[config.mk]
export PLATFORM = asap7
export DESIGN_NAME = divider_flat
export DESIGN_NICKNAME = d
export VERILOG_FILES = /design/src/rtl/divider_if.sv /design/src/rtl/divider.sv /design/src/flat_wrapper.sv
export SDC_FILE = /design/constraint.sdc
export NUM_CORES = 1
export LEC_CHECK = 0
export ABC_AREA = 1
export ABC_CLOCK_PERIOD_IN_PS = 738
export BUFFER_PORTS_ARGS = -buffer_cell BUFx2_ASAP7_75t_R
export CAP_MARGIN = 20
export CORE_UTILIZATION = 51
export CORNER = TC
export CTS_CLUSTER_SIZE = 8
export DETAILED_ROUTE_END_ITERATION = 6
export GPL_TIMING_DRIVEN = 0
export HOLD_SLACK_MARGIN = 15.0
export PLACE_DENSITY_LB_ADDON = 0.08
export SYNTH_ARGS = -nofsm -noshare
export SYNTH_HDL_FRONTEND = slang
export SYNTH_SLANG_ARGS = --single-unit
export TNS_END_PERCENT = 30
[constraint.sdc]
# times in ps, capacitances in fF
create_clock -name clk -period 738 [get_ports clk]
set_clock_uncertainty 20 [all_clocks]
set_input_delay 36.9 -clock clk [delete_from_list [all_inputs] [get_ports clk]]
set_output_delay 36.9 -clock clk [all_outputs]
set_load 1 [all_outputs]
[src/rtl/divider_if.sv]
// divider_if: operand, result and handshake signals between the ALU control
// (master) and the sequential 64-by-32 divider (slave).
interface divider_if;
    logic        start;
    logic [63:0] Z;
    logic [31:0] B;
    logic [31:0] Q;
    logic [31:0] R;
    logic        busy;
    logic        done;
    logic        div_by_zero;
    logic        overflow;

    modport master (
        output start, Z, B,
        input  Q, R, busy, done, div_by_zero, overflow
    );

    modport slave (
        input  start, Z, B,
        output Q, R, busy, done, div_by_zero, overflow
    );
endinterface

[src/rtl/divider.sv]
// divider: sequential unsigned 64-by-32 restoring divider, one quotient bit
// per clock. The divide-by-zero and quotient-overflow cases are resolved on
// the accepting edge and finish in a single cycle.
module divider (
    input  logic       clk,
    input  logic       rst_n,
    divider_if.slave   bus
);

    typedef enum logic [1:0] {
        IDLE,
        RUN,
        DONE
    } state_t;

    state_t      state;
    logic [31:0] rem;
    logic [31:0] q;
    logic [31:0] b;
    logic [5:0]  cnt;

    logic [32:0] t;
    logic        take;
    logic [31:0] rem_next;
    logic [31:0] q_next;

    // One restoring step: shift the next dividend bit into the partial
    // remainder and subtract the divisor whenever it fits. Because rem < b
    // always holds, the 33-bit trial value never needs more than 32 bits
    // once the divisor has been subtracted.
    always_comb begin
        t        = {rem, q[31]};
        take     = (t >= {1'b0, b});
        rem_next = take ? (t[31:0] - b) : t[31:0];
        q_next   = {q[30:0], take};
    end

    // Control FSM with registered results, flags and handshake outputs.
    always_ff @(posedge clk or negedge rst_n) begin
        if (!rst_n) begin
            state           <= IDLE;
            rem             <= '0;
            q               <= '0;
            b               <= '0;
            cnt             <= '0;
            bus.Q           <= '0;
            bus.R           <= '0;
            bus.busy        <= 1'b0;
            bus.done        <= 1'b0;
            bus.div_by_zero <= 1'b0;
            bus.overflow    <= 1'b0;
        end else begin
            case (state)
                IDLE, DONE: begin
                    bus.done <= 1'b0;
                    if (bus.start) begin
                        b               <= bus.B;
                        rem             <= bus.Z[63:32];
                        q               <= bus.Z[31:0];
                        cnt             <= '0;
                        bus.div_by_zero <= 1'b0;
                        bus.overflow    <= 1'b0;
                        if (bus.B == 32'd0) begin
                            bus.div_by_zero <= 1'b1;
                            bus.Q           <= 32'hFFFF_FFFF;
                            bus.R           <= bus.Z[31:0];
                            bus.done        <= 1'b1;
                            state           <= DONE;
                        end else if (bus.Z[63:32] >= bus.B) begin
                            bus.overflow <= 1'b1;
                            bus.Q        <= 32'hFFFF_FFFF;
                            bus.R        <= bus.Z[31:0];
                            bus.done     <= 1'b1;
                            state        <= DONE;
                        end else begin
                            bus.busy <= 1'b1;
                            state    <= RUN;
                        end
                    end else begin
                        state <= IDLE;
                    end
                end
                RUN: begin
                    rem <= rem_next;
                    q   <= q_next;
                    cnt <= cnt + 6'd1;
                    if (cnt == 6'd31) begin
                        bus.Q    <= q_next;
                        bus.R    <= rem_next;
                        bus.done <= 1'b1;
                        bus.busy <= 1'b0;
                        state    <= DONE;
                    end
                end
                default: begin
                    state    <= IDLE;
                    bus.busy <= 1'b0;
                    bus.done <= 1'b0;
                end
            endcase
        end
    end

endmodule
[src/flat_wrapper.sv]
// flat-port wrapper written by rule: the top's interface ports become plain ports
module divider_flat 
  (clk, rst_n, bus_start, bus_Z, bus_B, bus_Q, bus_R, bus_busy, bus_done, bus_div_by_zero, bus_overflow);
  divider_if bus_i ();
  input  logic clk;
  input  logic rst_n;
  input wire logic [$bits(bus_i.start)-1:0] bus_start;
  input wire logic [$bits(bus_i.Z)-1:0] bus_Z;
  input wire logic [$bits(bus_i.B)-1:0] bus_B;
  output wire logic [$bits(bus_i.Q)-1:0] bus_Q;
  output wire logic [$bits(bus_i.R)-1:0] bus_R;
  output wire logic [$bits(bus_i.busy)-1:0] bus_busy;
  output wire logic [$bits(bus_i.done)-1:0] bus_done;
  output wire logic [$bits(bus_i.div_by_zero)-1:0] bus_div_by_zero;
  output wire logic [$bits(bus_i.overflow)-1:0] bus_overflow;
  assign bus_i.start = bus_start;
  assign bus_i.Z = bus_Z;
  assign bus_i.B = bus_B;
  assign bus_Q = bus_i.Q;
  assign bus_R = bus_i.R;
  assign bus_busy = bus_i.busy;
  assign bus_done = bus_i.done;
  assign bus_div_by_zero = bus_i.div_by_zero;
  assign bus_overflow = bus_i.overflow;
  divider u_core (.clk(clk), .rst_n(rst_n), .bus(bus_i));
endmodule
==> flow_summary.yaml, run 1 <==
place:
  gp_congestion: 0.6129
  port_buffers: 166
  hpwl_um: 3940
  place_ws_ps: 277.8
  dpl_cell_area_um2: 218.5
drt:
  drt-initial-drc-count: 270
  drt-total-wl_um: 5166
  m3_length_um: 2583
  num_vias: 16244
  firstDrtPassIters: 4
  wl_m4_um: 543
  drt-m2-wl_um: 1913
  drc: 0
  vias_per_cell: 6.617
  drt-wirelength-per-cell_um: 2.104
  final_antenna_net_count: 0
global_route:
  grt.overflow.total: 0
  track_usage_pct: 13.71
  grt_start_max_net_pins: 69
  first_global_vias: 15235
  grt_pass1_wl_um: 7941
power:
  power_switching_w: 0.001362
  clkPwrFrac_pct: 8.7
  p_per_area_nw_per_um2: 11040
  pwr-share-comb_pct: 72.1
  power_switching_share_pct: 49.30
  ir_drop_uv: 3856
  p_leak_nw: 181.8
  internal_power_w: 0.001400
  seqPwrFrac_pct: 19.1
setup_path:
  crit_slowest_cell: "DFFASRHQNx1"
  worst_ep_arrival_time_ps: 529
  worstSetupPathType: "register to register"
  path_cells: "XNOR2x1 -> INVx1 -> NOR2x1 -> NAND2x2 -> NOR2x1 -> AOI21x1 -> OAI21x1 -> AOI21x1 -> BUFx6f -> AND2x4 -> OAI21x1 -> AOI21x1 -> BUFx2"
  critPathCaptureType: "register"
  required_ps: 788
  crit_path_frequent_cell: "AOI21x1"
  cp_slowest_stage_delay_ps: 82
  cp-start-kind: "register"
  crit_fanout: 10
timing:
  relSlewSlack_pct: 39.68
  timing.final.crit_period_ps: 479.0
  fin_crit_sh_pct: 64.91
  slew_violations: 0
  tightestPinTransition_ps: 193.0
  hold_slack_ps: 18.29
  rsz0062_at_grt: "false"
  max_freq_ghz: 2.088
  setup_ws_ps: 259.0
  setup_viol: 0
  fin_setup_tns_ps: 0
  hold_viol: 0
run:
  maxCapViolCount: 0
logic_synthesis:
  syn-cell-area_um2: 193.9
  synth_cell_types: 37
  synthArstFlopShare_pct: 100.0
  yosys.area.top_type: "DFFASRHQNx1"
  synth_seq_cells: 171
  postSynthAreaPerCell_um2: 0.1223
  yosysSeqAreaShare_pct: 33.43
  synth_top_area_share_pct: 33.43
  synth_cells: 1586
  yosys_warnings: 1
  synth_area_leaders: "DFFASRHQNx1 33%, AOI21x1 10%, NOR2x1 8.1%, INVx1 6.4%, AO21x1 6.1%"
  synth_flop_cell: "DFFASRHQNx1"
cts:
  post_cts_resized: 0
  clkSlewWorstSetupHoldPaths_ps: 19
  cts_tree: "built"
  cts_root_buf: "BUFx4"
  clkLatencyLatePin_ps: 89
  h-tree-depth: 4
  cts_setup_buffers: 0
  cts_buffers: 17
  cts.path.max_buffers: 2
  cts.sinks: 171
floorplanning:
  die_area_um2: 462.2
  start_util_pct: 52.03
  rows: 71
  die_h_um: 21.50
  core-area_um2: 372.7
  die_w_um: 21.50
  io_pins: 167
finish:
  stdcell_area_um2: 250.2
  antennaDiodeCount: 0
  area_growth_pct: 29.03
  fillerInstances: 2185
  drive_above_1_share_pct: 39.52
  layout.nets: 2400
hold_path:
  hold_class: "primary input to asynchronous set/reset pin"
outcome:
  run_status: "complete, no violations"
==> power by group through the flow <==
stage / registers [W] / clock network, W / logic [W]
floorplan: 0.000521 / 0 / 0.00162
global placement: 0.000534 / 0 / 0.00187
detailed placement: 0.000533 / 0 / 0.00188
CTS: 0.000527 / 0.000243 / 0.00198
global route: 0.000535 / 0.000250 / 0.00208
finish: 0.000528 / 0.000242 / 0.00199
==> worst paths after layout <==
kind,start,end,slack [ps],cells past startpoint
setup / recovery,u_core.b[21],u_core.rem[17],259,13
hold / removal,rst_n,u_core.b[21],18,5
setup reg to reg,u_core.b[21],u_core.rem[17],259,13
hold reg to reg,u_core.bus.Q[0],u_core.bus.Q[0],37,1
max in group asynchronous,rst_n,u_core.bus.Q[5],472,7
min in group clk,bus_B[16],u_core.b[16],20,6
==> synthesized netlist by cell type, types with 2 or more instances <==
| master | count |
|---|---|
| INVx1 | 282 |
| NOR2x1 | 180 |
| AOI21x1 | 172 |
| DFFASRHQNx1 | 171 |
| AO21x1 | 136 |
| AND2x2 | 131 |
| OAI21x1 | 99 |
| NAND2x1 | 88 |
| BUFx2 | 53 |
| XOR2x2 | 39 |
| OA21x2 | 37 |
| XNOR2x2 | 36 |
| OR3x1 | 34 |
| AND3x1 | 28 |
| AND2x4 | 15 |
| NAND3x1 | 14 |
| OR4x1 | 10 |
| BUFx6f | 8 |
| NAND2x2 | 8 |
| OR2x2 | 8 |
| MAJx2 | 7 |
| NOR2x2 | 7 |
| AO32x1 | 4 |
| AOI22x1 | 3 |
| AO22x1 | 2 |
| INVx2 | 2 |
| XNOR2x1 | 2 |
==> through the flow <==
step | cells | utilization (%) | total power (W)
after floorplan | 1756 | - | 0.002141
after global placement | 2064 | 58.38 | 0.002401
after detailed placement | 2066 | 58.63 | 0.002416
after CTS | 2450 | 67.04 | 0.002755
after global routing | 2455 | 67.14 | 0.002864
final | 2455 | 67.14 | 0.002762
==> placed cells by master, fill, tap and decap left out, types with 39 or more instances in the layout <==
cell type,netlist,routed
BUFx2,53,576
INVx1,282,282
NOR2x1,180,180
AOI21x1,172,172
DFFASRHQNx1,171,171
TIEHIx1,1,171
AO21x1,136,136
AND2x2,131,131
OAI21x1,99,99
NAND2x1,88,88
XOR2x2,39,39
==> worst max-delay path: cells and delay by family (launching register included) <==
| kind | cells | cell delay (ps) |
|---|---|---|
| flip-flops | 1 | 82 |
| AO/OA/AOI/OAI | 5 | 137 |
| AND/OR/NAND/NOR | 4 | 93 |
| XOR/XNOR | 1 | 40 |
| buffers and inverters | 3 | 80 |
==> logic make-up (layout without fill, tap and decap cells) <==
logic type      count (synthesis)  count (layout)  share of synthesized area [%]
simple gates                  523             523                          25.10
buf+inv                       348             905                          9.144
flops                         171             171                          33.43
fa+ha+maj                       8               8                         0.5790
xor+xnor                       78              78                          6.474
other cells                     1             171                        0.02256
compound gates                457             457                          25.25
==> layer usage <==
metal,vias up,GRT usage [%],part of all wire [%]
M7,-,0,0
M6,0,0,0
M5,0,2.331,2.4
M4,131,3.676,11
M3,990,28.59,50
M2,8877,32.13,37
M1,6246,-,-
==> state kept, by name (all words and copies together) (netlist names) <==
name                    cells
u_core.bus.busy             1
u_core.cnt                  6
u_core.q                   32
u_core.bus.overflow         1
u_core.state                2
u_core.bus.div_by_zero      1
u_core.bus.Q               32
u_core.rem                 32
u_core.b                   32
u_core.bus.R               32
==> repair_timing <==
item,CTS,global route
endpoints found under the hold margin,233,5
hold buffers,352,5
setup endpoints to repair,0,0
==> area by class of cell <==
type	count	area [um^2]	area share, %
multi-input cells	1066	111.3	44.49
flip-flops and latches	171	64.82	25.91
repair buffers	525	39.05	15.61
inverters	286	12.61	5.041
tie cells	171	7.480	2.990
plain buffers	62	5.118	2.045
clock buffers	23	4.345	1.737
well taps	142	4.141	1.655
clock inverters	9	1.327	0.5303
No activity file was read; power rests on OpenSTA's default activity.
==> inputs of run 2 (changes only) <==
ABC_CLOCK_PERIOD_IN_PS = 386   (was 738)
clock period = 386 ps   (was 738 ps; I/O delays follow)
==> run 2 against run 1 <==
  * Non-clock buffer count increased by 156
  * Die area unchanged
  * The run now ends with negative setup slack unresolved
  * Fmax grew 16%
  * First-iteration DRC count increased by 25%
  * Combinational power is 110% higher
  * Critical path type unchanged
  * Utilization rose by 3.6 points
  * Routed wire length rose by 6.0%
  * Register-to-register slack lost 290 ps
==> flow_summary.yaml, run 2 (synthesized netlist as in run 1, its figures left out) <==
drt:
  m3_length_um: 2824
  drt-wirelength-per-cell_um: 2.098
  wl_m4_um: 566
  drt-m2-wl_um: 2007
  drt-total-wl_um: 5477
  drc: 0
  drt-initial-drc-count: 337
  top_layer: "M5"
  vias_per_cell: 6.577
  num_vias: 17166
  final_antenna_net_count: 0
  firstDrtPassIters: 4
place:
  dpl_cell_area_um2: 218.5
  gp_congestion: 0.6092
  hpwl_um: 3968
  port_buffers: 166
  place_ws_ps: -77.33
finish:
  area_growth_pct: 35.97
  layout_common_cells: "665 x BUFx2, 276 x INVx1, 172 x AOI21x1"
  stdcell_area_um2: 263.7
  drive_above_1_share_pct: 43.96
  layout_commonest_cell: "BUFx2"
  layout.nets: 2556
  antennaDiodeCount: 0
timing:
  slew_violations: 0
  rsz0062_at_grt: "true"
  timing.final.crit_period_ps: 413.9
  setup_viol: 94
  fin_crit_sh_pct: 107.2
  tightestPinTransition_ps: 209.0
  max_freq_ghz: 2.416
  relSlewSlack_pct: 34.68
  setup_ws_ps: -27.86
  fin_setup_tns_ps: -1609
  hold_viol: 0
setup_path:
  r2r_cells: 13
  cp-start-kind: "register"
  rr_startpoint: "u_core.rem[13]"
  worst_ep_arrival_time_ps: 462
  worstSetupPathType: "register to register"
  crit_fanout: 10
  critPathCaptureType: "register"
  rr_endpoint: "u_core.rem[18]"
  r2r_setup_slack_ps: -28
  required_ps: 434
global_route:
  track_usage_pct: 14.48
  grt.overflow.total: 0
  grt_start_max_net_pins: 68
  grt_pass1_wl_um: 8384
  first_global_vias: 16033
cts:
  cts.sinks: 171
  clkLatencyLatePin_ps: 90
  clkSlewWorstSetupHoldPaths_ps: 20
  cts_buffers: 17
  cts_root_buf: "BUFx4"
  cts.path.max_buffers: 2
  h-tree-depth: 4
  cts_tree: "built"
power:
  internal_power_w: 0.002871
  ir_drop_uv: 6903
  p_per_area_nw_per_um2: 21160
  p_leak_nw: 197.4
  clkPwrFrac_pct: 8.2
  power_switching_w: 0.002707
  pwr-share-comb_pct: 74.1
  power_switching_share_pct: 48.52
  seqPwrFrac_pct: 17.6
outcome:
  violations: "negative setup slack"
  run_status: "complete, but fails checks"
floorplanning:
  die_h_um: 21.50
  die_area_um2: 462.2
  start_util_pct: 52.03
  rows: 71
  core-area_um2: 372.7
  die_w_um: 21.50
  io_pins: 167
hold_path:
  hold_class: "primary input to asynchronous set/reset pin"
run:
  maxCapViolCount: 0
## run 2: area by class of cell
| type | instances | area (um^2) |
|---|---|---|
| Tap cell | 142 | 4.141 |
| Inverter | 286 | 12.70 |
| Multi-Input combinational cell | 1066 | 111.9 |
| Sequential cell | 171 | 64.82 |
| Clock inverter | 10 | 1.385 |
| Tie cell | 171 | 7.480 |
| Buffer | 61 | 5.424 |
| Fill cell | 2037 | 109.0 |
| Clock buffer | 21 | 4.155 |
| Timing Repair Buffer | 682 | 51.66 |
## run 2: metrics by stage
stage               utilization, %  power (W)  std cells  hold slack, ps
floorplan                        -   0.004095       1756          -21.86
global route                 70.75   0.005771       2610           15.16
global placement             58.38   0.004592       2064           27.99
CTS                          69.65   0.005448       2564          -14.06
finish                       70.75   0.005578       2610           15.23
detailed placement           58.63   0.004627       2066           13.58
## run 2: power groups by stage
stage                     Combinational, W  Sequential, W  Clock (W)
after global placement             0.00357        0.00102          0
after CTS                          0.00401       0.000982   0.000459
final                              0.00414       0.000984   0.000459
after floorplan                    0.00310       0.000997          0
after detailed placement           0.00361        0.00102          0
after global routing               0.00430       0.000994   0.000475
## run 2: timing repair
item | in CTS | in global routing
setup buffers | 40 | 20
hold endpoints to repair | 237 | 19
hold buffers | 428 | 26
gates resized for setup | 19 | 9
pin swaps | 40 | 31
setup endpoints to repair | 97 | 96
## run 2: critical path, stage by stage (launching register included)
cell and delay, ps:
DFFASRHQNx1 82, XOR2x2 50, BUFx3 20, OAI21x1 12, AOI21x1 17, OAI21x1 17
AOI21x1 20, OAI21x1 19, AOI21x1 16, BUFx6f 28, BUFx12f 25, AND2x4 21
OAI21x1 20, AOI21x1 17
## run 2: how the worst max path moves through the flow
stage,from,end,slack [ps]
3_5_place_dp,u_core.b[21],u_core.rem[20],-77
2_1_floorplan,u_core.b[21],u_core.bus.R[1],-20
6_report,u_core.rem[13],u_core.rem[18],-28
4_1_cts,u_core.rem[13],u_core.rem[18],-24
3_3_place_gp,u_core.b[21],u_core.rem[18],-72
5_1_grt,u_core.rem[13],u_core.rem[18],-38
## run 2: layer usage
| layer | global-route usage, % | up-vias |
|---|---|---|
| M7 | 0 | - |
| M6 | 0 | 0 |
| M5 | 1.838 | 0 |
| M4 | 3.034 | 109 |
| M3 | 30.92 | 1121 |
| M2 | 34.46 | 9380 |
| M1 | - | 6556 |
==> inputs of run 3 (changes only) <==
ABC_AREA = default   (was 1)
CORE_UTILIZATION = 54   (was 51)
==> run 3 against run 2 <==
  * The run still ends with negative setup slack unresolved
  * Worst hold slack improved by 3.5 ps
  * Area after synthesis fell by 11%
  * Clock power rose by 3%
  * Die area fell by 15%
  * Critical path type unchanged
==> flow_summary.yaml, run 3 <==
timing:
  max_freq_ghz: 2.140
  setup_viol: 70
  setup_ws_ps: -81.29
  relSlewSlack_pct: 46.30
  fin_crit_sh_pct: 121.1
  hold_viol: 0
  rsz0062_at_grt: "true"
  slew_violations: 0
  hold_slack_ps: 18.76
  tightestPinTransition_ps: 171.8
  timing.final.crit_period_ps: 467.3
finish:
  drive_above_1_share_pct: 49.74
  area_growth_pct: 40.03
  fin_util_pct: 77.27
  layout_commonest_cell: "BUFx2"
  layout_common_cells: "699 x BUFx2, 171 x DFFASRHQNx1, 171 x TIEHIx1"
  antennaDiodeCount: 0
  stdcell_area_um2: 241.7
  layout.nets: 2208
floorplanning:
  io_pins: 167
  start_util_pct: 55.18
  die_area_um2: 395.1
  die_h_um: 19.88
  rows: 65
  die_w_um: 19.88
  core-area_um2: 312.7
global_route:
  grt.overflow.total: 0
  track_usage_pct: 16.29
  grt_pass1_wl_um: 7866
  grt_start_max_net_pins: 68
  first_global_vias: 14319
logic_synthesis:
  synth_fa_ha_area_share_pct: 1.411
  yosys.area.top_type: "DFFASRHQNx1"
  postSynthAreaPerCell_um2: 0.1390
  synth_comb_area_leader: "compound AO/OA/AOI/OAI gates"
  yosysSeqAreaShare_pct: 37.56
  synth_cell_types: 44
  yosys_warnings: 1
  syn-cell-area_um2: 172.6
  synth_seq_cells: 171
  yosys-top-cells-count: "171 x DFFASRHQNx1, 163 x INVx1, 122 x AOI21x1"
  synth_xor_area_share_pct: 7.088
  synthArstFlopShare_pct: 100.0
  synth_top_area_share_pct: 37.56
  synth_area_leaders: "DFFASRHQNx1 38%, AOI21x1 8.2%, XNOR2x2 5.7%, AOI22x1 5.3%, AND3x1 4.7%"
  synth_most_common_cell: "DFFASRHQNx1"
  synth-compound-area-share_pct: 32.08
  synth_cells: 1242
  synth_flop_cell: "DFFASRHQNx1"
  yosys.area_share.simple_pct: 14.29
drt:
  drt-wirelength-per-cell_um: 2.447
  final_antenna_net_count: 0
  drc: 0
  vias_per_cell: 7.381
  num_vias: 16615
  drt-initial-drc-count: 494
  firstDrtPassIters: 5
  drt-total-wl_um: 5508
setup_path:
  critPathCaptureType: "register"
  crit_start: "u_core.rem[14]"
  path_cells: "XNOR2x2 -> AND4x1 -> AND3x2 -> AND5x2 -> AND4x1 -> AO221x1 -> AO21x2 -> BUFx6f -> BUFx12f -> AND3x1 -> OAI21x1 -> AOI22x1"
  r2r_setup_slack_ps: -81
  crit_path_frequent_cell: "AND4x1"
  worst_ep_arrival_time_ps: 514
  worstSetupPathType: "register to register"
  required_ps: 433
  cp-start-kind: "register"
  crit_fanout: 6
  cp_slowest_stage_delay_ps: 70
  crit_slowest_cell: "DFFASRHQNx1"
  rr_startpoint: "u_core.rem[14]"
cts:
  cts_buffers: 17
  cts.path.max_buffers: 2
  clkLatencyLatePin_ps: 90
  cts_root_buf: "BUFx4"
  cts.sinks: 171
  h-tree-depth: 4
  cts_tree: "built"
  clkSlewWorstSetupHoldPaths_ps: 18
place:
  gp_congestion: 0.6119
  dpl_cell_area_um2: 197.4
  hpwl_um: 3746
  port_buffers: 166
outcome:
  run_status: "complete, but fails checks"
  violations: "negative setup slack"
power:
  p_per_area_nw_per_um2: 21130
  p_leak_nw: 177.3
  ir_drop_uv: 8128
  post-layout-total-power_w: 0.005105
hold_path:
  hold_path.startpoint: "bus_B[28]"
  hold_class: "primary input to register"
run:
  maxCapViolCount: 0
-- run 3: cell count changes after synthesis, sizes merged, moves of 28 or more --
cell,previous run,this run
INV,286,164
AOI21,172,122
AOI22,3,63
AND3,28,92
OAI21,99,51
NAND2,96,61
XOR2,40,12
AND2,146,61
NOR2,187,18
OA211,1,57
AO21,137,85
-- run 3: kinds of logic after synthesis --
group / after synthesis
compound gates: 464
simple gates: 275
buf+inv: 237
flops: 171
xor+xnor: 76
fa+ha+maj: 18
other cells: 1
-- run 3: what timing repair did --
action	in CTS	in global routing
setup buffers	19	9
pin swaps	43	39
setup endpoints to repair	66	86
cloned	2	0
hold endpoints to repair	309	62
hold buffers	355	123
-- run 3: metal layers --
metal | share of wire (%) | vias to the layer above | global-route usage, % | wire length (um)
M1 | - | 5898 | - | -
M6 | 0.073 | 0 | 0 | 4
M2 | 30 | 8881 | 35.91 | 1658
M4 | 16 | 219 | 5.416 | 862
M5 | 4.2 | 6 | 4.819 | 229
M7 | 0 | - | 0 | 0
M3 | 50 | 1611 | 33.60 | 2753
-- run 3: path summary, 6_finish.rpt --
| kind | to | cells past startpoint |
|---|---|---|
| hold reg to reg | u_core.q[24] | 1 |
| min in group asynchronous | u_core.bus.Q[26] | 8 |
| hold / removal | u_core.b[28] | 7 |
| setup / recovery | u_core.bus.R[14] | 12 |
| setup reg to reg | u_core.bus.R[14] | 12 |
| max in group asynchronous | u_core.b[30] | 9 |
-- run 3: layout make-up --
cell class                      instances  area, um^2
Sequential cell                       171       64.82
Clock buffer                           22       4.330
Inverter                              164       7.217
Tie cell                              171       7.480
Clock inverter                         10       1.560
Tap cell                              130       3.791
Multi-Input combinational cell        833       95.21
Fill cell                            1483       71.08
Buffer                                 73       6.051
Timing Repair Buffer                  677       51.21
-- run 3: metrics by stage --
step / std cells / setup TNS [ps] / worst slack (ps)
final: 2251 / -4580 / -81.29
after global routing: 2251 / -5016 / -86.70
after CTS: 2119 / -4778 / -82.74
after detailed placement: 1711 / -8801 / -106.3
after global placement: 1708 / -8789 / -104.4
after floorplan: 1412 / -4019 / -69.37
-- run 3: where the power goes --
part | total (W) | internal, W | leakage [nW] | switching (W)
clock network | 0.000475 | 0.000248 | 7.90 | 0.000227
logic | 0.00342 | 0.00169 | 138 | 0.00173
registers | 0.00121 | 0.000929 | 31.3 | 0.000283
-- run 3: critical path, delay by kind of cell, from the launching register on --
kind | cells | cell delay, ps
compound gates | 4 | 98
xor+xnor | 1 | 41
buf+inv | 2 | 47
flops | 1 | 70
simple gates | 5 | 165
